This run uses the ASAP7 PDK with modified .lib files. The gates' delay, capacitance and power values were changed, so the results differ from those of the original ASAP7. The other PDK files (.lef, .gds, wire RC) are unchanged.

$ cat config.mk
export PLATFORM = asap7
export DESIGN_NAME = memory_round_ctrl
export DESIGN_NICKNAME = d
export VERILOG_FILES = /design/src/rtl/memory_round_ctrl.sv
export SDC_FILE = /design/constraint.sdc
export NUM_CORES = 1
export LEC_CHECK = 0
export BC_NLDM_LIB_FILES = /design/modified/asap7sc7p5t_AO_RVT_FF_nldm_211120.lib /design/modified/asap7sc7p5t_INVBUF_RVT_FF_nldm_220122.lib /design/modified/asap7sc7p5t_OA_RVT_FF_nldm_211120.lib /design/modified/asap7sc7p5t_SIMPLE_RVT_FF_nldm_211120.lib /design/modified/asap7sc7p5t_SEQ_RVT_FF_nldm_220123.lib
export BUFFER_PORTS_ARGS = -buffer_cell BUFx4_ASAP7_75t_R
export CAP_MARGIN = 5
export CORE_AREA = 1 1 9.4 11.2
export CORNER = BC
export CTS_CLUSTER_SIZE = 8
export DETAILED_ROUTE_END_ITERATION = 12
export DIE_AREA = 0 0 10.4 12.2
export GPL_ROUTABILITY_DRIVEN = 0
export GPL_TIMING_DRIVEN = 0
export PLACE_DENSITY = 0.84
export REMOVE_ABC_BUFFERS = 1
export SLEW_MARGIN = 30
export SYNTH_ARGS = -nofsm -noshare
export SYNTH_HDL_FRONTEND = slang
export SYNTH_SLANG_ARGS = --single-unit
$ cat constraint.sdc
# times in ps, capacitances in fF
create_clock -name clock_i -period 740 [get_ports clock_i]
set_clock_uncertainty 20 [all_clocks]
set_input_delay 111 -clock clock_i [delete_from_list [all_inputs] [get_ports clock_i]]
set_output_delay 111 -clock clock_i [all_outputs]
set_load 2 [all_outputs]
$ cat src/rtl/memory_round_ctrl.sv
// rtl/memory_round_ctrl.sv - memory game round sequencer
// Plays back the symbol sequence, times the player's replies and owns the score.
module memory_round_ctrl #(
  parameter int CW      = 28,
  parameter int SW      = 8,
  parameter int KW      = 2,
  parameter int MAX_LEN = 16,
  parameter int GAP_CYC = 4
) (
  input  logic          clock_i,
  input  logic          rst_n_i,
  input  logic          start_i,
  input  logic [CW-1:0] count_value_i,
  input  logic [KW-1:0] pattern_code_i,
  input  logic          btn_valid_i,
  input  logic [KW-1:0] btn_code_i,
  output logic [SW-1:0] p_score_o,
  output logic [SW-1:0] seq_index_o,
  output logic          show_on_o,
  output logic          input_en_o,
  output logic          round_win_o,
  output logic          game_over_o,
  output logic          timeout_o
);

  typedef enum logic [2:0] {
    S_IDLE,
    S_SETTLE,
    S_SHOW,
    S_GAP,
    S_INPUT,
    S_ADVANCE,
    S_OVER
  } state_e;

  localparam logic [SW-1:0] LAST_CAP  = SW'(MAX_LEN - 1);
  localparam logic [SW-1:0] SCORE_MAX = '1;
  localparam logic [CW-1:0] GAP_LOAD  = CW'(GAP_CYC - 1);

  state_e        state_q, state_d;
  logic [SW-1:0] score_q, score_d;
  logic [SW-1:0] idx_q, idx_d;
  logic [CW-1:0] timer_q, timer_d;
  logic          timeout_q, timeout_d;

  logic [SW-1:0] last_idx;
  logic          expired;
  logic          press_ok;

  // Sequence length is score+1 capped at MAX_LEN; last_idx is that length minus one.
  assign last_idx = (score_q >= LAST_CAP) ? LAST_CAP : score_q;
  assign expired  = (timer_q == '0);
  assign press_ok = (btn_code_i == pattern_code_i);

  always_ff @(posedge clock_i or negedge rst_n_i) begin
    if (!rst_n_i) begin
      state_q   <= S_IDLE;
      score_q   <= '0;
      idx_q     <= '0;
      timer_q   <= '0;
      timeout_q <= 1'b0;
    end else begin
      state_q   <= state_d;
      score_q   <= score_d;
      idx_q     <= idx_d;
      timer_q   <= timer_d;
      timeout_q <= timeout_d;
    end
  end

  always_comb begin
    state_d   = state_q;
    score_d   = score_q;
    idx_d     = idx_q;
    timer_d   = timer_q;
    timeout_d = 1'b0;
    case (state_q)
      S_IDLE, S_OVER: begin
        if (start_i) begin
          score_d = '0;
          state_d = S_SETTLE;
        end
      end
      S_SETTLE: begin
        idx_d   = '0;
        timer_d = count_value_i;
        state_d = S_SHOW;
      end
      S_SHOW: begin
        if (expired) begin
          timer_d = GAP_LOAD;
          state_d = S_GAP;
        end else begin
          timer_d = timer_q - CW'(1);
        end
      end
      S_GAP: begin
        if (expired) begin
          timer_d = count_value_i;
          if (idx_q == last_idx) begin
            idx_d   = '0;
            state_d = S_INPUT;
          end else begin
            idx_d   = idx_q + SW'(1);
            state_d = S_SHOW;
          end
        end else begin
          timer_d = timer_q - CW'(1);
        end
      end
      S_INPUT: begin
        // A press on the expiry cycle still counts, so presses are decoded first.
        if (btn_valid_i) begin
          if (!press_ok) begin
            state_d = S_OVER;
          end else if (idx_q == last_idx) begin
            state_d = S_ADVANCE;
          end else begin
            idx_d   = idx_q + SW'(1);
            timer_d = count_value_i;
          end
        end else if (expired) begin
          timeout_d = 1'b1;
          state_d   = S_OVER;
        end else begin
          timer_d = timer_q - CW'(1);
        end
      end
      S_ADVANCE: begin
        score_d = (score_q == SCORE_MAX) ? score_q : score_q + SW'(1);
        state_d = S_SETTLE;
      end
      default: state_d = S_IDLE;
    endcase
  end

  assign p_score_o   = score_q;
  assign seq_index_o = idx_q;
  assign show_on_o   = (state_q == S_SHOW);
  assign input_en_o  = (state_q == S_INPUT);
  assign round_win_o = (state_q == S_ADVANCE);
  assign game_over_o = (state_q == S_OVER);
  assign timeout_o   = timeout_q;

endmodule

$ cat asap7_excerpts/config.mk
# Excerpt of asap7/config.mk
# A value set with ?= is a default, which the design's own settings replace.
export DONT_USE_CELLS          = *x1p*_ASAP7* *xp*_ASAP7*
export DONT_USE_CELLS          += SDF* ICG*
export MIN_ROUTING_LAYER       ?= M2
export MIN_CLK_ROUTING_LAYER   ?= M4
export MAX_ROUTING_LAYER       ?= M7
$ cat asap7_excerpts/tech.lef
# Excerpt of asap7/lef/asap7_tech_1x_201209.lef
LAYER M1
  TYPE ROUTING ;
  DIRECTION VERTICAL ;
  PITCH 0.036 ;
  WIDTH 0.018 ;
END M1
LAYER M2
  TYPE ROUTING ;
  DIRECTION HORIZONTAL ;
  WIDTH 0.018 ;
  PITCH 0.045 0.036 ;
END M2
LAYER M3
  TYPE ROUTING ;
  DIRECTION VERTICAL ;
  PITCH 0.036 ;
  WIDTH 0.018 ;
END M3
LAYER M4
  TYPE ROUTING ;
  DIRECTION HORIZONTAL ;
  PITCH 0.048 ;
  WIDTH 0.024 ;
END M4
LAYER M5
  TYPE ROUTING ;
  DIRECTION VERTICAL ;
  PITCH 0.048 ;
  WIDTH 0.024 ;
END M5
LAYER M6
  TYPE ROUTING ;
  DIRECTION HORIZONTAL ;
  PITCH 0.064 ;
  WIDTH 0.032 ;
END M6
LAYER M7
  TYPE ROUTING ;
  DIRECTION VERTICAL ;
  PITCH 0.064 ;
  WIDTH 0.032 ;
  TYPE ROUTING ;
  DIRECTION VERTICAL ;
END M7
# Excerpt of asap7/lef/asap7sc7p5t_28_R_1x_220121a.lef
SITE asap7sc7p5t
  CLASS CORE ;
  SIZE 0.054 BY 0.270 ;
END asap7sc7p5t
$ cat asap7_excerpts/setRC.tcl
# Excerpt of asap7/setRC.tcl
# Resistance in kohm and capacitance in fF, per um of wire. Final timing uses extracted values instead.
set_layer_rc -layer M2 -resistance 4.62311E-02 -capacitance 1.84542E-01
set_layer_rc -layer M3 -resistance 3.63251E-02 -capacitance 1.53955E-01
set_layer_rc -layer M4 -resistance 2.03083E-02 -capacitance 1.89434E-01
set_layer_rc -layer M5 -resistance 1.93005E-02 -capacitance 1.71593E-01
set_layer_rc -layer M6 -resistance 1.18619E-02 -capacitance 1.76146E-01
set_layer_rc -layer M7 -resistance 1.25311E-02 -capacitance 1.47030E-01
set_wire_rc -signal -resistance 3.23151E-02 -capacitance 1.73323E-01
set_wire_rc -clock -resistance 5.13971E-02 -capacitance 1.44549E-01
$ cat asap7_excerpts/modified/cells.lib
/* Modified .lib (not the original ASAP7 values) */
/* An excerpt, not the whole library; the values are the modified ones that the flow read. It holds,
   for a selection of cell families, the type with the most instances after synthesis of the first
   run. It also covers part of the worst setup path after synthesis of the first run. Some of that
   path's arcs have their delay table, with only the index points near the path's slews and loads.
   Where several tables fit an arc's edges, the slowest sets its delay; tables that set no delay on
   this path are left out. Further tables are examples, with their first few index points only.
   Units and nominal conditions, the same in each file, are given once. Everything else is left out.
   */
/* /design/modified/asap7sc7p5t_AO_RVT_FF_nldm_211120.lib (modified) */
library (asap7sc7p5t_AO_RVT_FF_nldm_211120) {
  delay_model : table_lookup;
  capacitive_load_unit (1,ff);
  leakage_power_unit : "1pW";
  time_unit : "1ps";
  voltage_unit : "1V";
  nom_voltage : 0.77;
  lu_table_template (delay_template_7x7_x1) {
    variable_1 : input_net_transition;
    variable_2 : total_output_net_capacitance;
  }
  power_lut_template (power_template_7x7_x1) {
    variable_1 : input_transition_time;
    variable_2 : total_output_net_capacitance;
  }
  cell (AO21x1_ASAP7_75t_R) {
    area : 0.08748;
    leakage_power () {
      value : 68.0725;
    }
    pin (Y) {
      direction : output;
      function : "(A1 * A2) + (B)";
      internal_power () {
        related_pin : "B";
        when : "(!A1 * !A2)";
        rise_power (power_template_7x7_x1) {
          index_1 ("5, 10, 20");
          index_2 ("0.72, 1.44, 2.88");
          values ( \
            "0.123317, 0.129119, 0.13415", \
            "0.117396, 0.12217, 0.127377", \
            "0.113929, 0.118256, 0.123756" \
          );
        }
      }
    }
    pin (A1) {
      direction : input;
      capacitance : 0.415405;
    }
    pin (A2) {
      direction : input;
      capacitance : 0.424896;
    }
    pin (B) {
      direction : input;
      capacitance : 0.42509;
    }
  }
  cell (AO221x1_ASAP7_75t_R) {
    area : 0.1458;
    pin (Y) {
      direction : output;
      function : "(A1 * A2) + (B1 * B2) + (C)";
      timing () {
        related_pin : "B2";
        timing_sense : positive_unate;
        timing_type : combinational;
        when : "(A1 * !A2 * B1 * !C)";
        cell_rise (delay_template_7x7_x1) {
          index_1 ("10, 20, 40");
          index_2 ("0.72, 1.44, 2.88");
          values ( \
            "18.1883, 20.865, 25.4573", \
            "19.9964, 22.6574, 27.2857", \
            "22.704, 25.4544, 30.1367" \
          );
        }
      }
    }
    pin (A1) {
      direction : input;
      capacitance : 0.351347;
    }
    pin (A2) {
      direction : input;
      capacitance : 0.328442;
    }
    pin (B1) {
      direction : input;
      capacitance : 0.382191;
    }
    pin (B2) {
      direction : input;
      capacitance : 0.360183;
    }
    pin (C) {
      direction : input;
      capacitance : 0.358056;
    }
  }
}
/* /design/modified/asap7sc7p5t_INVBUF_RVT_FF_nldm_220122.lib (modified) */
library (asap7sc7p5t_INVBUF_RVT_FF_nldm_211120) {
  lu_table_template (delay_template_7x7_x1) {
    variable_1 : input_net_transition;
    variable_2 : total_output_net_capacitance;
  }
  power_lut_template (power_template_7x7_x1) {
    variable_1 : input_transition_time;
    variable_2 : total_output_net_capacitance;
  }
  cell (BUFx2_ASAP7_75t_R) {
    area : 0.0729;
    leakage_power () {
      value : 60.885;
    }
    pin (Y) {
      direction : output;
      function : "A";
      timing () {
        related_pin : "A";
        timing_sense : positive_unate;
        timing_type : combinational;
        cell_rise (delay_template_7x7_x1) {
          index_1 ("5, 10, 20");
          index_2 ("1.44, 2.88, 5.76");
          values ( \
            "11.1647, 13.1768, 16.7448", \
            "12.5062, 14.5133, 18.0834", \
            "14.8837, 16.8782, 20.4393" \
          );
        }
      }
      internal_power () {
        related_pin : "A";
        rise_power (power_template_7x7_x1) {
          index_1 ("5, 10, 20");
          index_2 ("1.44, 2.88, 5.76");
          values ( \
            "0.189258, 0.197895, 0.207062", \
            "0.183593, 0.191113, 0.19984", \
            "0.178783, 0.184037, 0.188712" \
          );
        }
      }
    }
    pin (A) {
      direction : input;
      capacitance : 0.432782;
    }
  }
  cell (INVx1_ASAP7_75t_R) {
    area : 0.04374;
    leakage_power () {
      value : 27.3976;
    }
    pin (Y) {
      direction : output;
      function : "!A";
      timing () {
        related_pin : "A";
        timing_sense : negative_unate;
        timing_type : combinational;
        cell_rise (delay_template_7x7_x1) {
          index_1 ("5, 10, 20");
          index_2 ("0.72, 1.44");
          values ( \
            "5.50842, 7.60293", \
            "7.07598, 9.38648", \
            "9.29438, 12.3634" \
          );
        }
      }
    }
    pin (A) {
      direction : input;
      capacitance : 0.635856;
    }
  }
}
/* /design/modified/asap7sc7p5t_OA_RVT_FF_nldm_211120.lib (modified) */
library (asap7sc7p5t_OA_RVT_FF_nldm_211120) {
  lu_table_template (delay_template_7x7_x1) {
    variable_1 : input_net_transition;
    variable_2 : total_output_net_capacitance;
  }
  cell (OA21x2_ASAP7_75t_R) {
    area : 0.10206;
    leakage_power () {
      value : 75.7715;
    }
    pin (Y) {
      direction : output;
      function : "(A1 * B) + (A2 * B)";
      timing () {
        related_pin : "B";
        timing_sense : positive_unate;
        timing_type : combinational;
        when : "(A1 * !A2)";
        cell_rise (delay_template_7x7_x1) {
          index_1 ("5, 10, 20");
          index_2 ("1.44, 2.88");
          values ( \
            "15.5718, 18.0206", \
            "16.4532, 18.9005", \
            "18.1743, 20.6182" \
          );
        }
      }
    }
    pin (A1) {
      direction : input;
      capacitance : 0.575072;
    }
    pin (A2) {
      direction : input;
      capacitance : 0.603096;
    }
    pin (B) {
      direction : input;
      capacitance : 0.591779;
    }
  }
}
/* /design/modified/asap7sc7p5t_SIMPLE_RVT_FF_nldm_211120.lib (modified) */
library (asap7sc7p5t_SIMPLE_RVT_FF_nldm_250407) {
  lu_table_template (delay_template_7x7) {
    variable_1 : input_net_transition;
    variable_2 : total_output_net_capacitance;
  }
  cell (AND3x1_ASAP7_75t_R) {
    area : 0.08748;
    cell_leakage_power : 41.9135;
    leakage_power () {
      value : 41.9135;
    }
    pin (Y) {
      direction : output;
      function : "(A * B * C)";
    }
    pin (A) {
      direction : input;
      capacitance : 0.437726;
    }
    pin (B) {
      direction : input;
      capacitance : 0.410339;
    }
    pin (C) {
      direction : input;
      capacitance : 0.432429;
    }
  }
  cell (AND4x2_ASAP7_75t_R) {
    area : 0.11664;
    pin (Y) {
      direction : output;
      function : "(A * B * C * D)";
      timing () {
        related_pin : "D";
        timing_sense : positive_unate;
        timing_type : combinational;
        cell_rise (delay_template_7x7) {
          index_1 ("10, 20, 40");
          index_2 ("1.44, 2.88, 5.76");
          values ( \
            "36.8741, 41.358, 48.6536", \
            "38.3092, 42.7878, 50.0809", \
            "40.5668, 45.0937, 52.4565" \
          );
        }
      }
    }
    pin (A) {
      direction : input;
      capacitance : 0.440088;
    }
    pin (B) {
      direction : input;
      capacitance : 0.41114;
    }
    pin (C) {
      direction : input;
      capacitance : 0.409616;
    }
    pin (D) {
      direction : input;
      capacitance : 0.421496;
    }
  }
  cell (AND5x2_ASAP7_75t_R) {
    area : 0.2916;
    pin (Y) {
      direction : output;
      function : "(A * B * C * D * E)";
      timing () {
        related_pin : "A";
        timing_sense : positive_unate;
        timing_type : combinational;
        cell_rise (delay_template_7x7) {
          index_1 ("20, 40, 80, 160");
          index_2 ("5.76, 11.52, 23.04");
          values ( \
            "44.8263, 57.243, 79.4247", \
            "50.1797, 62.7822, 85.0171", \
            "56.9669, 69.5375, 92.258", \
            "66.8272, 79.1871, 101.526" \
          );
        }
      }
      timing () {
        related_pin : "D";
        timing_sense : positive_unate;
        timing_type : combinational;
        cell_rise (delay_template_7x7) {
          index_1 ("10, 20, 40, 80");
          index_2 ("5.76, 11.52");
          values ( \
            "50.3071, 62.7345", \
            "52.4873, 64.9187", \
            "55.7934, 68.3041", \
            "60.0561, 72.7766" \
          );
        }
      }
    }
    pin (A) {
      direction : input;
      capacitance : 0.728042;
    }
    pin (B) {
      direction : input;
      capacitance : 0.695862;
    }
    pin (C) {
      direction : input;
      capacitance : 0.717161;
    }
    pin (D) {
      direction : input;
      capacitance : 0.69485;
    }
    pin (E) {
      direction : input;
      capacitance : 0.686998;
    }
  }
  cell (NAND2x1_ASAP7_75t_R) {
    area : 0.08748;
    cell_leakage_power : 36.5114;
    leakage_power () {
      value : 36.5114;
    }
    pin (Y) {
      direction : output;
      function : "(!A) + (!B)";
      timing () {
        related_pin : "A";
        timing_sense : negative_unate;
        timing_type : combinational;
        cell_rise (delay_template_7x7) {
          index_1 ("5, 10, 20");
          index_2 ("0.72, 1.44");
          values ( \
            "7.52229, 9.46448", \
            "9.11216, 11.066", \
            "11.9255, 14.2502" \
          );
        }
      }
    }
    pin (A) {
      direction : input;
      capacitance : 1.04661;
    }
    pin (B) {
      direction : input;
      capacitance : 1.04813;
    }
  }
  cell (NOR2x1_ASAP7_75t_R) {
    area : 0.08748;
    cell_leakage_power : 27.9825;
    leakage_power () {
      value : 27.9825;
    }
    pin (Y) {
      direction : output;
      function : "(!A * !B)";
      timing () {
        related_pin : "A";
        timing_sense : negative_unate;
        timing_type : combinational;
        cell_rise (delay_template_7x7) {
          index_1 ("5, 10, 20");
          index_2 ("0.72, 1.44");
          values ( \
            "9.12969, 11.6715", \
            "10.7696, 13.3926", \
            "12.8823, 16.0096" \
          );
        }
      }
    }
    pin (A) {
      direction : input;
      capacitance : 0.99139;
    }
    pin (B) {
      direction : input;
      capacitance : 1.00481;
    }
  }
  cell (OR3x1_ASAP7_75t_R) {
    area : 0.08748;
    cell_leakage_power : 36.4034;
    leakage_power () {
      value : 36.4034;
    }
    pin (Y) {
      direction : output;
      function : "(A) + (B) + (C)";
      timing () {
        related_pin : "A";
        timing_sense : positive_unate;
        timing_type : combinational;
        cell_rise (delay_template_7x7) {
          index_1 ("5, 10");
          index_2 ("0.72, 1.44, 2.88");
          values ( \
            "8.78727, 10.6182, 14.0499", \
            "10.0251, 11.8584, 15.2967" \
          );
        }
      }
    }
    pin (A) {
      direction : input;
      capacitance : 0.607936;
    }
    pin (B) {
      direction : input;
      capacitance : 0.570264;
    }
    pin (C) {
      direction : input;
      capacitance : 0.601029;
    }
  }
  cell (TIEHIx1_ASAP7_75t_R) {
    area : 0.04374;
    cell_leakage_power : 0.665931;
    leakage_power () {
      value : 0.665931;
    }
    pin (H) {
      direction : output;
      function : "1";
    }
  }
  cell (XNOR2x1_ASAP7_75t_R) {
    area : 0.17496;
    pin (Y) {
      direction : output;
      function : "(A * B) + (!A * !B)";
      timing () {
        related_pin : "B";
        timing_sense : positive_unate;
        timing_type : combinational;
        when : "A";
        cell_rise (delay_template_7x7) {
          index_1 ("10, 20");
          index_2 ("0.72, 1.44");
          values ( \
            "15.2475, 16.6891", \
            "16.9695, 18.4264" \
          );
        }
      }
    }
    pin (A) {
      direction : input;
      capacitance : 1.39541;
    }
    pin (B) {
      direction : input;
      capacitance : 1.41037;
    }
  }
  cell (XNOR2x2_ASAP7_75t_R) {
    area : 0.16038;
    cell_leakage_power : 91.0754;
    leakage_power () {
      value : 91.0754;
    }
    pin (Y) {
      direction : output;
      function : "(A * B) + (!A * !B)";
    }
    pin (A) {
      direction : input;
      capacitance : 0.898259;
    }
    pin (B) {
      direction : input;
      capacitance : 0.841902;
    }
  }
}
/* /design/modified/asap7sc7p5t_SEQ_RVT_FF_nldm_220123.lib (modified) */
library (asap7sc7p5t_SEQ_RVT_FF_nldm_220123) {
  lu_table_template (delay_template_7x7) {
    variable_1 : input_net_transition;
    variable_2 : total_output_net_capacitance;
  }
  power_lut_template (passive_power_template_7x1) {
    variable_1 : input_transition_time;
  }
  cell (DFFASRHQNx1_ASAP7_75t_R) {
    area : 0.37908;
    leakage_power () {
      value : 133.47;
    }
    pin (QN) {
      direction : output;
      function : "IQN";
      timing () {
        related_pin : "CLK";
        timing_sense : non_unate;
        timing_type : rising_edge;
        cell_rise (delay_template_7x7) {
          index_1 ("5, 10, 20");
          index_2 ("2.88, 5.76, 11.52");
          values ( \
            "70.3842, 85.0948, 110.119", \
            "72.7068, 87.4143, 112.494", \
            "76.8225, 91.5346, 116.605" \
          );
        }
      }
    }
    pin (CLK) {
      direction : input;
      capacitance : 0.337112;
      internal_power () {
        when : "(!D * !RESETN * !SETN * !QN)";
        rise_power (passive_power_template_7x1) {
          index_1 ("5, 10, 20");
          values ( \
            "0.32781, 0.323067, 0.318473" \
          );
        }
      }
    }
    pin (D) {
      direction : input;
      capacitance : 0.417697;
    }
    pin (RESETN) {
      direction : input;
      capacitance : 0.537949;
    }
    pin (SETN) {
      direction : input;
      capacitance : 0.780188;
    }
    ff (IQN,IQNN) {
      clear : "!SETN";
      clocked_on : "CLK";
      next_state : "!D";
      preset : "!RESETN";
    }
  }
}
# results with the modified .lib
* Use of the excerpt's cells after synthesis of the first run *
cells by type
  cell                           number  area (µm²)
  INVx1                          59      2.581
  DFFASRHQNx1                    48      18.196
  BUFx2                          40      2.916
  AO21x1                         35      3.062
  OA21x2                         25      2.552
  AND3x1                         22      1.925
  NAND2x1                        20      1.750
  XNOR2x2                        18      2.887
  AO221x1                        15      2.187
  OR3x1                          12      1.050
  NOR2x1                         5       0.437
  AND4x2                         4       0.467
  AND5x2                         2       0.583
  XNOR2x1                        2       0.350
  TIEHIx1                        1       0.044
  types not in the excerpt (17)  91      10.046
  total                          399     51.030

* Slew, load and delay along the worst setup path after synthesis of the first run *
Ideal clock, no wire load.

start of the path
  path type = register to register
  clock arrival at the launching flip-flop = 0.0 ps

arc by arc
  cell         pins       edges         slew at the input (ps)  fanout  load capacitance (fF)  cell delay (ps)
  DFFASRHQNx1  CLK to QN  rise to rise  0.0                     6       4.12                   74.4
  AND5x2       A to Y     rise to rise  52.4                    5       2.19                   44.5
  AND4x2       D to Y     rise to rise  20.6                    4       1.76                   39.4
  AND4x2       D to Y     rise to rise  18.3                    7       3.54                   44.2
  AND5x2       D to Y     rise to rise  26.1                    1       1.40                   44.1
  XNOR2x1      B to Y     rise to rise  17.4                    1       0.36                   15.8
  AO221x1      B2 to Y    rise to rise  15.0                    1       0.59                   18.6
  OA21x2       B to Y     rise to rise  9.3                     1       0.42                   14.6

end of the path
  arrival = 295.5 ps
  required time = 697.8 ps
  setup slack = 402.3 ps

# results with the modified .lib
==> results of run 1 <==
==> per-layer routing <==
metal | routed length [um] | GRT usage, % | part of all wire, %
M7 | 0 | 0 | 0
M4 | 103 | 2.996 | 11
M5 | 34 | 2.420 | 3.5
M2 | 332 | 20.07 | 34
M6 | 0 | 0 | 0
M3 | 507 | 21.15 | 52
==> logic make-up (layout without fill, tap and decap cells) <==
logic type             after synthesis  after routing  synth area share (%)
other                                1             48               0.08571
AND/OR/NAND/NOR                    110            110                 20.66
flip-flops                          48             48                 35.66
AO/OA/AOI/OAI                      118            118                 25.71
buffers and inverters              101            123                 11.23
XOR/XNOR                            21             21                 6.657
==> cell type report <==
cell class / count / area (sq um)
inverters: 59 / 2.581
repair buffers: 56 / 5.715
fillers: 435 / 24.80
flip-flops and latches: 48 / 18.20
multi-input cells: 249 / 27.06
clock buffers: 8 / 1.006
well taps: 74 / 2.158
tie cells: 48 / 2.100
==> registers in the layout, indices dropped and copies added, names as in the netlist <==
signal / cells
p_score_o: 8
seq_index_o: 8
timer_q: 28
state_q: 3
timeout_o: 1
==> critical path, delay by kind of cell (launching register included) <==
kind / cells / cell delay [ps]
simple gates: 2 / 88
xor+xnor: 1 / 23
compound gates: 4 / 151
flops: 1 / 92
==> how the worst max path moves through the flow <==
stage / startpoint / endpoint / cells past startpoint
floorplan: p_score_o[6] / timer_q[10] / 7
global placement: p_score_o[6] / timer_q[1] / 7
detailed placement: p_score_o[6] / timer_q[1] / 7
CTS: p_score_o[6] / timer_q[1] / 7
global route: p_score_o[6] / timer_q[1] / 7
finish: p_score_o[6] / timer_q[4] / 7
==> stage by stage <==
stage               hold WS (ps)  worst slack (ps)  total power (uW)
global route               42.93             333.6             629.5
finish                     40.38             342.2             605.9
detailed placement         38.78             348.5             552.6
global placement           37.34             350.7             546.4
floorplan                  34.49             382.6             494.0
CTS                        39.36             345.9             604.2
==> cell usage in the layout (no fill, tap or decap) <==
cell         instances
INVx1               59
BUFx4               56
DFFASRHQNx1         48
TIEHIx1             48
AO21x1              35
OA21x2              25
AND3x1              22
NAND2x1             20
AND2x2              19
XNOR2x2             18
AO32x1              16
AO221x1             15
OR3x1               12
AND4x1              11
AO22x1              11
AND5x1               6
OR2x2                6
NOR2x1               5
AOI21x1              5
OAI21x1              5
BUFx2                5
AND4x2               4
AND5x2               2
OA211x2              2
XNOR2x1              2
OAI22x1              2
OR4x1                2
BUFx12               2
OR5x1                1
AOI211x1             1
AOI22x1              1
XOR2x2               1
BUFx8                1
==> power groups by stage <==
stage,Combinational (uW),Clock [uW],Sequential [uW]
after floorplan,313,0,181
after global placement,360,0,187
after detailed placement,365,0,187
after CTS,366,52.9,185
after global routing,385,55.6,189
final,368,52.2,186
==> run_results.csv, run 1 <==
group,metric,value,unit
run_status,status,"completed",
setup_path,rrSetupSlack,342,ps
setup_path,worstPathArrival,393,ps
drt,drcViolationCount,0,
setup_path,path_class,"reg -> reg",
worst_hold_path,min_to,"timer_q[2]",
sta,fin_crit,397.8,ps
floorplan,die_area,126.9,sq um
sta,fin_crit_sh,53.76,%
yosys,syn_area_per_cell,0.1279,sq um
yosys,synth_most_common_cell,"INVx1",
cells_and_area,drive_above_1_share,30.13,%
setup_path,slowest_stage,"DFFASRHQNx1",
yosys,ys_seq_area_share,35.66,%
yosys,yosysTopAreaCell,"DFFASRHQNx1",
cells_and_area,diodes,0,
worst_hold_path,hp-start,"timer_q[2]",
cts,cts_buffers,5,
cells_and_area,fin_cells,542,
power_and_ir_drop,internal_power,389.6,uW
yosys,synthCells,399,
drt,drt-initial-drc-count,163,
floorplan,pin_count,57,
drt,drt.antenna.violating_nets,0,
placed_design,portBuffers,56,
cts,clockBufferDepth,2,
placed_design,hpwl,694.2,um
power_and_ir_drop,sw_frac_of_total,35.69,%
drt,dr_total_vias,3870,
grt,grt_max_degree,49,
sta,fmaxAchievable,2514,MHz
yosys,yosysTopAreaCellShare,35.66,%
yosys,syn_area,51.03,sq um
cts,numClockSinks,48,
cts,path_clk_slew,23,ps
floorplan,num_rows,37,
power_and_ir_drop,combPwrFrac,60.7,%
setup_path,cp-end-kind,"register",
yosys,synthFlopType,"DFFASRHQNx1",
sta,setup_tns,0,ps
yosys,yosysWarnings,1,
drt,wire_per_inst,1.803,um
drt,dr.pass1.iters,4,
sta,timing.max_slew.rel_slack,46.31,%
setup_path,r2r_end,"timer_q[4]",
floorplan,start_util,61.03,%
setup_path,cp_data_required_time,735,ps
yosys,ys_ff_latch,48,
cts,cts-root-buf,"BUFx2",
yosys,synth_commonest_cells,"INVx1 (59), DFFASRHQNx1 (48), BUFx2 (40)",
power_and_ir_drop,p_leak,0.02040,uW
sta,setup_viol,0,
sta,drv_slew,0,
grt,grt-ovfl-total,0,
cells_and_area,design_area,58.82,sq um
cts,cts_hold_buf,0,
setup_path,r2r-start,"p_score_o[6]",
setup_path,cpMostUsedCell,"AO221x1",
grt,grt_pass1_vias,3702,
yosys,ys_types,32,
drt,finalWirelength,977,um
setup_path,cp-start-kind,"register",
worst_hold_path,holdPathStages,1,
power_and_ir_drop,ir_drop,2415,uV
setup_path,reg2reg_depth,7,
placed_design,place_inst,534,
placed_design,dpl_cell_area,57.81,sq um
sta,worstMarginPinSlew,171.8,ps
sta,hold_violations,0,
setup_path,crit_path_max_fanout,31,
cts,cts_resized,0,
floorplan,die_w,10.40,um
run,cap_violations,0,
cts,cts_setup_buffers,0,
cells_and_area,nNetsFinal,503,
cts,cts_tree,"done",
power_and_ir_drop,clkPwrFrac,8.6,%
power_and_ir_drop,p_seq_share,30.7,%
floorplan,core,83.62,sq um
yosys,yosys-top-cells-area,"DFFASRHQNx1 (36%), AO21x1 (6.0%), BUFx2 (5.7%), XNOR2x2 (5.7%), INVx1 (5.1%)",
floorplan,die_y,12.20,um
grt,grt_use_total,9.606,%
yosys,synth_async_sr_flop_share,100.0,%
setup_path,cpPeakStageDelay,92,ps
grt,grt_pass1_wl,1636,um
power_and_ir_drop,power.density,10300,nW/um^2
setup_path,crit_chain,"AND5x1 -> XNOR2x2 -> AND4x1 -> AO21x1 -> AO221x1 -> AO221x1 -> OA21x2",
worst_hold_path,hold_class,"reg -> reg",
cells_and_area,syn_to_final_growth,15.26,%
sta,rsz0062_at_grt,"no",
cells_and_area,utilization,70.34,%
cts,htree_levels,2,
drt,routed_via_density,7.140,
cts,insertion_delay,33,ps
power_and_ir_drop,p_sw,216.3,uW
No activity file was read; power rests on OpenSTA's default activity.
==> run 2, diff against run 1 <==
Settings changed: ABC_AREA set to 1, CORE_AREA 1 1 9.4 11.2 to 1 1 10.8 12.9, DIE_AREA 0 0 10.4 12.2 to 0 0 11.8 13.9, PLACE_DENSITY 0.84 to 0.76.
Clock period 740 ps to 345 ps, I/O delays scaled along.
# results with the modified .lib
==> run_results.csv, run 2 <==
group,metric,value,unit
yosys,yosys-top-cells-area,"DFFASRHQNx1 (30%), AOI21x1 (17%), NAND2x1 (8.0%), XOR2x2 (8.0%), AOI22x1 (5.1%)",
sta,rsz0062_at_grt,"no",
yosys,syn_area,59.98,sq um
yosys,yosysTopAreaCellShare,30.34,%
setup_path,worstPathArrival,325,ps
yosys,yosysTopAreaCell,"DFFASRHQNx1",
floorplan,die_w,11.80,um
cells_and_area,syn_to_final_growth,17.11,%
sta,setup_viol,0,
cells_and_area,drive_above_1_share,25.86,%
placed_design,portBuffers,56,
cells_and_area,nNetsFinal,588,
power_and_ir_drop,power.density,21500,nW/um^2
cts,cts-root-buf,"BUFx4",
drt,dr.pass1.iters,3,
drt,dr_total_vias,4234,
grt,grt_max_degree,49,
grt,grt-ovfl-total,0,
grt,grt_use_total,8.816,%
floorplan,start_util,52.86,%
cts,clockBufferDepth,2,
cts,cts_tree,"done",
drt,drcViolationCount,0,
setup_path,critPathTopFamily,"simple AND/OR/NAND/NOR gates",
yosys,syn_area_per_cell,0.1324,sq um
sta,worstMarginPinSlew,88.69,ps
sta,drv_slew,0,
drt,route.layer.m2.wl,398,um
cts,cts_buffers,5,
cts,path_clk_slew,15,ps
run_status,status,"completed",
cells_and_area,largest_register_ff_count,28,
yosys,synth_commonest_cells,"AOI21x1 (89), INVx1 (65), NAND2x1 (55)",
floorplan,die_y,13.90,um
floorplan,num_rows,43,
cts,numClockSinks,48,
yosys,ys_types,35,
cells_and_area,design_area,70.25,sq um
yosys,synth_async_sr_flop_share,100.0,%
floorplan,pin_count,57,
drt,highest-signal-layer,"M5",
setup_path,cp_data_required_time,341,ps
worst_hold_path,hold_class,"in -> reg",
drt,dr_wl_m4,94,um
cells_and_area,largest_register,"timer_q",
setup_path,cp_num_cells,9,
power_and_ir_drop,p_leak,0.02381,uW
cells_and_area,mostFrequentLayoutCell,"AOI21x1",
setup_path,slowest_stage,"DFFASRHQNx1",
floorplan,die_area,164.0,sq um
grt,grt_pass1_vias,4097,
sta,hold_violations,0,
setup_path,path_class,"reg -> reg",
worst_hold_path,holdPathStages,3,
cells_and_area,fin_cells,639,
floorplan,core,113.5,sq um
grt,grt_pass1_wl,1881,um
setup_path,cp-start-kind,"register",
cells_and_area,diodes,0,
setup_path,crit_path_start,"timer_q[2]",
setup_path,crit_path_max_fanout,22,
setup_path,cpPeakStageDelay,75,ps
setup_path,cp-end-kind,"register",
setup_path,reg2reg_depth,9,
cts,htree_levels,2,
yosys,yosysWarnings,1,
yosys,ys_ff_latch,48,
placed_design,place_inst,624,
yosys,ys_seq_area_share,30.34,%
drt,drt.antenna.violating_nets,0,
setup_path,crit_chain,"NAND2x1 -> NOR2x2 -> NAND2x2 -> NOR2x2 -> NAND2x2 -> AOI21x1 -> INVx4 -> AOI22x1 -> AOI21x1",
drt,drt-initial-drc-count,47,
setup_path,r2r-start,"timer_q[2]",
drt,finalWirelength,1145,um
placed_design,dpl_cell_area,68.77,sq um
drt,wire_per_inst,1.792,um
yosys,synth_most_common_cell,"AOI21x1",
run,cap_violations,0,
drt,m3WireLength,622,um
cts,insertion_delay,36,ps
setup_path,crit_buf_inv,1,
placed_design,hpwl,847.6,um
power_and_ir_drop,ir_drop,9389,uV
sta,timing.max_slew.rel_slack,72.28,%
sta,fin_crit_sh,95.29,%
cells_and_area,layout_common_cells,"AOI21x1 (89), INVx1 (65), BUFx4 (61)",
sta,fmaxAchievable,3042,MHz
sta,fin_crit,328.8,ps
yosys,synthFlopType,"DFFASRHQNx1",
drt,routed_via_density,6.626,
worst_hold_path,hp-start,"count_value_i[5]",
yosys,synthCells,453,
## run 2: repair_timing
item                                   in CTS  in global routing
setup endpoints to repair                  11                 24
hold buffers                                1                  1
setup buffers                               2                  3
resized for setup                           0                  1
endpoints found under the hold margin      48                  2
## run 2: final cells by class
| type | instances | area [sq um] |
|---|---|---|
| fill | 651 | 43.23 |
| timing repair buffer | 66 | 6.969 |
| multi-input combinational | 311 | 36.29 |
| tie | 48 | 2.100 |
| sequential | 48 | 18.20 |
| tap | 86 | 2.508 |
| clock inverter | 1 | 0.05832 |
| clock buffer | 7 | 0.8165 |
| inverter | 72 | 3.310 |
## run 2: stage by stage
| stage | power (uW) | hold WS, ps | setup TNS [ps] | utilization [%] | setup slack [ps] |
|---|---|---|---|---|---|
| 2_1_floorplan | 1232 | 6.057 | 0 | - | 4.058 |
| 3_3_place_gp | 1359 | 30.00 | -565.6 | 60.02 | -33.66 |
| 3_5_place_dp | 1397 | 29.76 | 0 | 60.61 | 1.338 |
| 4_1_cts | 1504 | 0.6236 | 0 | 61.60 | 2.630 |
| 5_1_grt | 1574 | 2.519 | 0 | 61.90 | 4.461 |
| 6_report | 1511 | 4.414 | 0 | 61.90 | 16.24 |
## run 2: worst register-to-register path, stage delays in order (launching register included)
cell	delay (ps)
DFFASRHQNx1	75
NAND2x1	26
NOR2x2	28
NAND2x2	25
NOR2x2	21
NAND2x2	24
AOI21x1	29
INVx4	32
AOI22x1	20
AOI21x1	10
## run 2: metal layers
metal  global-route usage (%)  vias to the layer above
M5                      2.214                        0
M3                      19.42                      192
M7                          0                        -
M4                      2.502                       31
M1                          -                     1649
M2                      18.48                     2362
M6                          0                        0
## run 2: kinds of logic after synthesis
group / share of synthesized area, %
other: 0.07292
AO/OA/AOI/OAI: 30.80
flip-flops: 30.34
AND/OR/NAND/NOR: 20.61
buffers and inverters: 9.091
XOR/XNOR: 9.091
## run 2: power breakdown
part           switching, uW  internal, uW
registers               94.7           329
logic                    505           478
clock network           54.1          49.9
total                    653           857
## run 2: path summary, 6_finish.rpt
path | endpoint | slack [ps]
setup / recovery | timer_q[10] | 16
hold / removal | timer_q[5] | 4
setup reg to reg | timer_q[10] | 16
hold reg to reg | p_score_o[4] | 38
max in group asynchronous | timer_q[24] | 278
min in group asynchronous | timer_q[5] | 11
==> run 3, diff against run 2 <==
--- a/config.mk
+++ b/config.mk
@@ -11,3 +11,3 @@
 export CAP_MARGIN = 5
-export CORE_AREA = 1 1 10.8 12.9
+export CORE_AREA = 1 1 10.3 12.3
 export CORNER = BC
@@ -15,6 +15,6 @@
 export DETAILED_ROUTE_END_ITERATION = 12
-export DIE_AREA = 0 0 11.8 13.9
+export DIE_AREA = 0 0 11.3 13.3
 export GPL_ROUTABILITY_DRIVEN = 0
 export GPL_TIMING_DRIVEN = 0
-export PLACE_DENSITY = 0.76
+export PLACE_DENSITY = 0.87
 export REMOVE_ABC_BUFFERS = 1
==> constraint.sdc (replaced) <==
# times in ps, capacitances in fF
create_clock -name clock_i -period 360 [get_ports clock_i]
set_clock_uncertainty 20 [all_clocks]
set_input_delay 0 -clock clock_i [delete_from_list [all_inputs] [get_ports clock_i]]
set_output_delay 0 -clock clock_i [all_outputs]
set_load 2 [all_outputs]
# results with the modified .lib
==> run_results.csv, run 3 (synthesized netlist as in run 2, its figures left out) <==
group,metric,value,unit
floorplan,die_area,150.3,sq um
setup_path,cp_data_required_time,357,ps
placed_design,dpl_cell_area,68.63,sq um
floorplan,die_y,13.30,um
placed_design,place_inst,620,
cts,cts_tree,"done",
drt,dr_wl_m4,150,um
power_and_ir_drop,p_seq_share,26.4,%
cells_and_area,design_area,81.31,sq um
setup_path,path_class,"reg -> reg",
floorplan,core,102.2,sq um
cts,insertion_delay,36,ps
run,cap_violations,0,
power_and_ir_drop,p_leak,0.02864,uW
grt,grt_max_degree,28,
setup_path,cp-start-kind,"register",
grt,grt_use_total,11.25,%
drt,dr_total_vias,5212,
placed_design,portBuffers,56,
cts,htree_levels,2,
drt,wire_per_inst,1.816,um
floorplan,start_util,58.68,%
sta,fmaxAchievable,2824,MHz
cells_and_area,diodes,0,
grt,grt_pass1_wl,2236,um
grt,grt-ovfl-total,0,
cts,clockBufferDepth,2,
drt,dr.pass1.iters,4,
floorplan,die_w,11.30,um
drt,routed_via_density,6.614,
setup_path,crit_path_max_fanout,13,
cells_and_area,largest_register_ff_count,28,
sta,setup_viol,0,
power_and_ir_drop,p_sw,676.1,uW
drt,drt.antenna.violating_nets,0,
setup_path,cp-end-kind,"register",
floorplan,pin_count,57,
grt,grt_pass1_vias,4936,
sta,whs,1.335,ps
cells_and_area,syn_to_final_growth,35.56,%
drt,m3WireLength,811,um
cts,cts-root-buf,"BUFx4",
drt,finalWirelength,1431,um
cells_and_area,drive_above_1_share,41.93,%
sta,hold_violations,0,
sta,timing.max_slew.rel_slack,68.02,%
power_and_ir_drop,internal_power,906.4,uW
sta,setup_slack,5.876,ps
run_status,status,"completed",
drt,route.layer.m2.wl,423,um
cells_and_area,fin_cells,788,
cells_and_area,nNetsFinal,741,
placed_design,pre_cts_slack,17.83,ps
cts,path_clk_slew,16,ps
power_and_ir_drop,sw_frac_of_total,42.72,%
setup_path,worstPathArrival,351,ps
cts,numClockSinks,48,
power_and_ir_drop,combPwrFrac,67.3,%
power_and_ir_drop,power.density,19460,nW/um^2
cells_and_area,fillers,387,
cts,cts_buffers,5,
placed_design,hpwl,871.8,um
power_and_ir_drop,ir_drop,8080,uV
worst_hold_path,hold_class,"in -> reg",
cells_and_area,utilization,79.55,%
drt,drt-initial-drc-count,63,
cells_and_area,layout_common_cells,"BUFx2 (154), AOI21x1 (89), INVx1 (65)",
power_and_ir_drop,clkPwrFrac,6.3,%
sta,worstMarginPinSlew,102.3,ps
sta,drv_slew,0,
drt,drcViolationCount,0,
cells_and_area,largest_register,"timer_q",
sta,fin_crit,354.1,ps
cells_and_area,mostFrequentLayoutCell,"BUFx2",
floorplan,num_rows,41,
sta,fin_crit_sh,98.37,%
run 3: changes by cell type in the layout (fill, tap and decap cells not counted):
cell / before / now
BUFx12f: 2 / 1
BUFx2: 3 / 154
BUFx6f: 1 / 2
INVx2: 5 / 6
BUFx12: 1 / 2
run 3: power groups by stage:
stage | Clock (uW) | Sequential, uW | Combinational, uW
after floorplan | 0 | 409 | 771
after global placement | 0 | 418 | 881
after detailed placement | 0 | 421 | 916
after CTS | 100 | 417 | 1010
after global routing | 106 | 422 | 1110
final | 99.6 | 418 | 1070
run 3: final cells by class:
type | count | area (sq um) | area share, %
repair buffers | 218 | 18.09 | 22.25
well taps | 82 | 2.391 | 2.941
inverters | 72 | 3.310 | 4.070
clock inverters | 1 | 0.05832 | 0.07172
flip-flops and latches | 48 | 18.20 | 22.38
multi-input cells | 311 | 36.29 | 44.63
clock buffers | 7 | 0.8165 | 1.004
tie cells | 48 | 2.100 | 2.582
repair inverters | 1 | 0.05832 | 0.07172
run 3: worst paths after layout:
check,start,end,slack [ps],cells after the start
worst max register to register,timer_q[8],timer_q[12],6,10
worst min register to register,p_score_o[4],p_score_o[4],37,1
worst min-delay path,count_value_i[2],timer_q[2],1,8
worst max-delay path,timer_q[8],timer_q[12],6,10
min in group asynchronous,rst_n_i,timer_q[3],6,8
max in group asynchronous,rst_n_i,timeout_o,260,9
run 3: per-layer routing:
layer / track usage [%] / part of all wire [%]
M2: 23.14 / 30
M3: 25.98 / 57
M4: 2.731 / 10
M5: 2.385 / 3.2
M6: 0 / 0
M7: 0 / 0
run 3: worst max-delay path: stages (launching register included):
cell,delay (ps)
DFFASRHQNx1,86
NAND2x1,23
NOR2x1,25
NAND2x1,28
NOR2x2,21
NAND2x2,24
AOI21x1,31
INVx2,37
AOI22x1,12
BUFx2,14
AOI21x1,7
run 3: through the flow:
stage	TNS, ps	total power [uW]
4_1_cts	0	1528
3_3_place_gp	-133.6	1299
5_1_grt	-3.155	1639
3_5_place_dp	0	1337
2_1_floorplan	0	1180
6_report	0	1583
run 3: what timing repair did:
action | in CTS | in global routing
hold endpoints to repair | 88 | 15
setup buffers | 0 | 6
gates resized for setup | 0 | 1
hold buffers | 126 | 27
setup endpoints to repair | 0 | 20
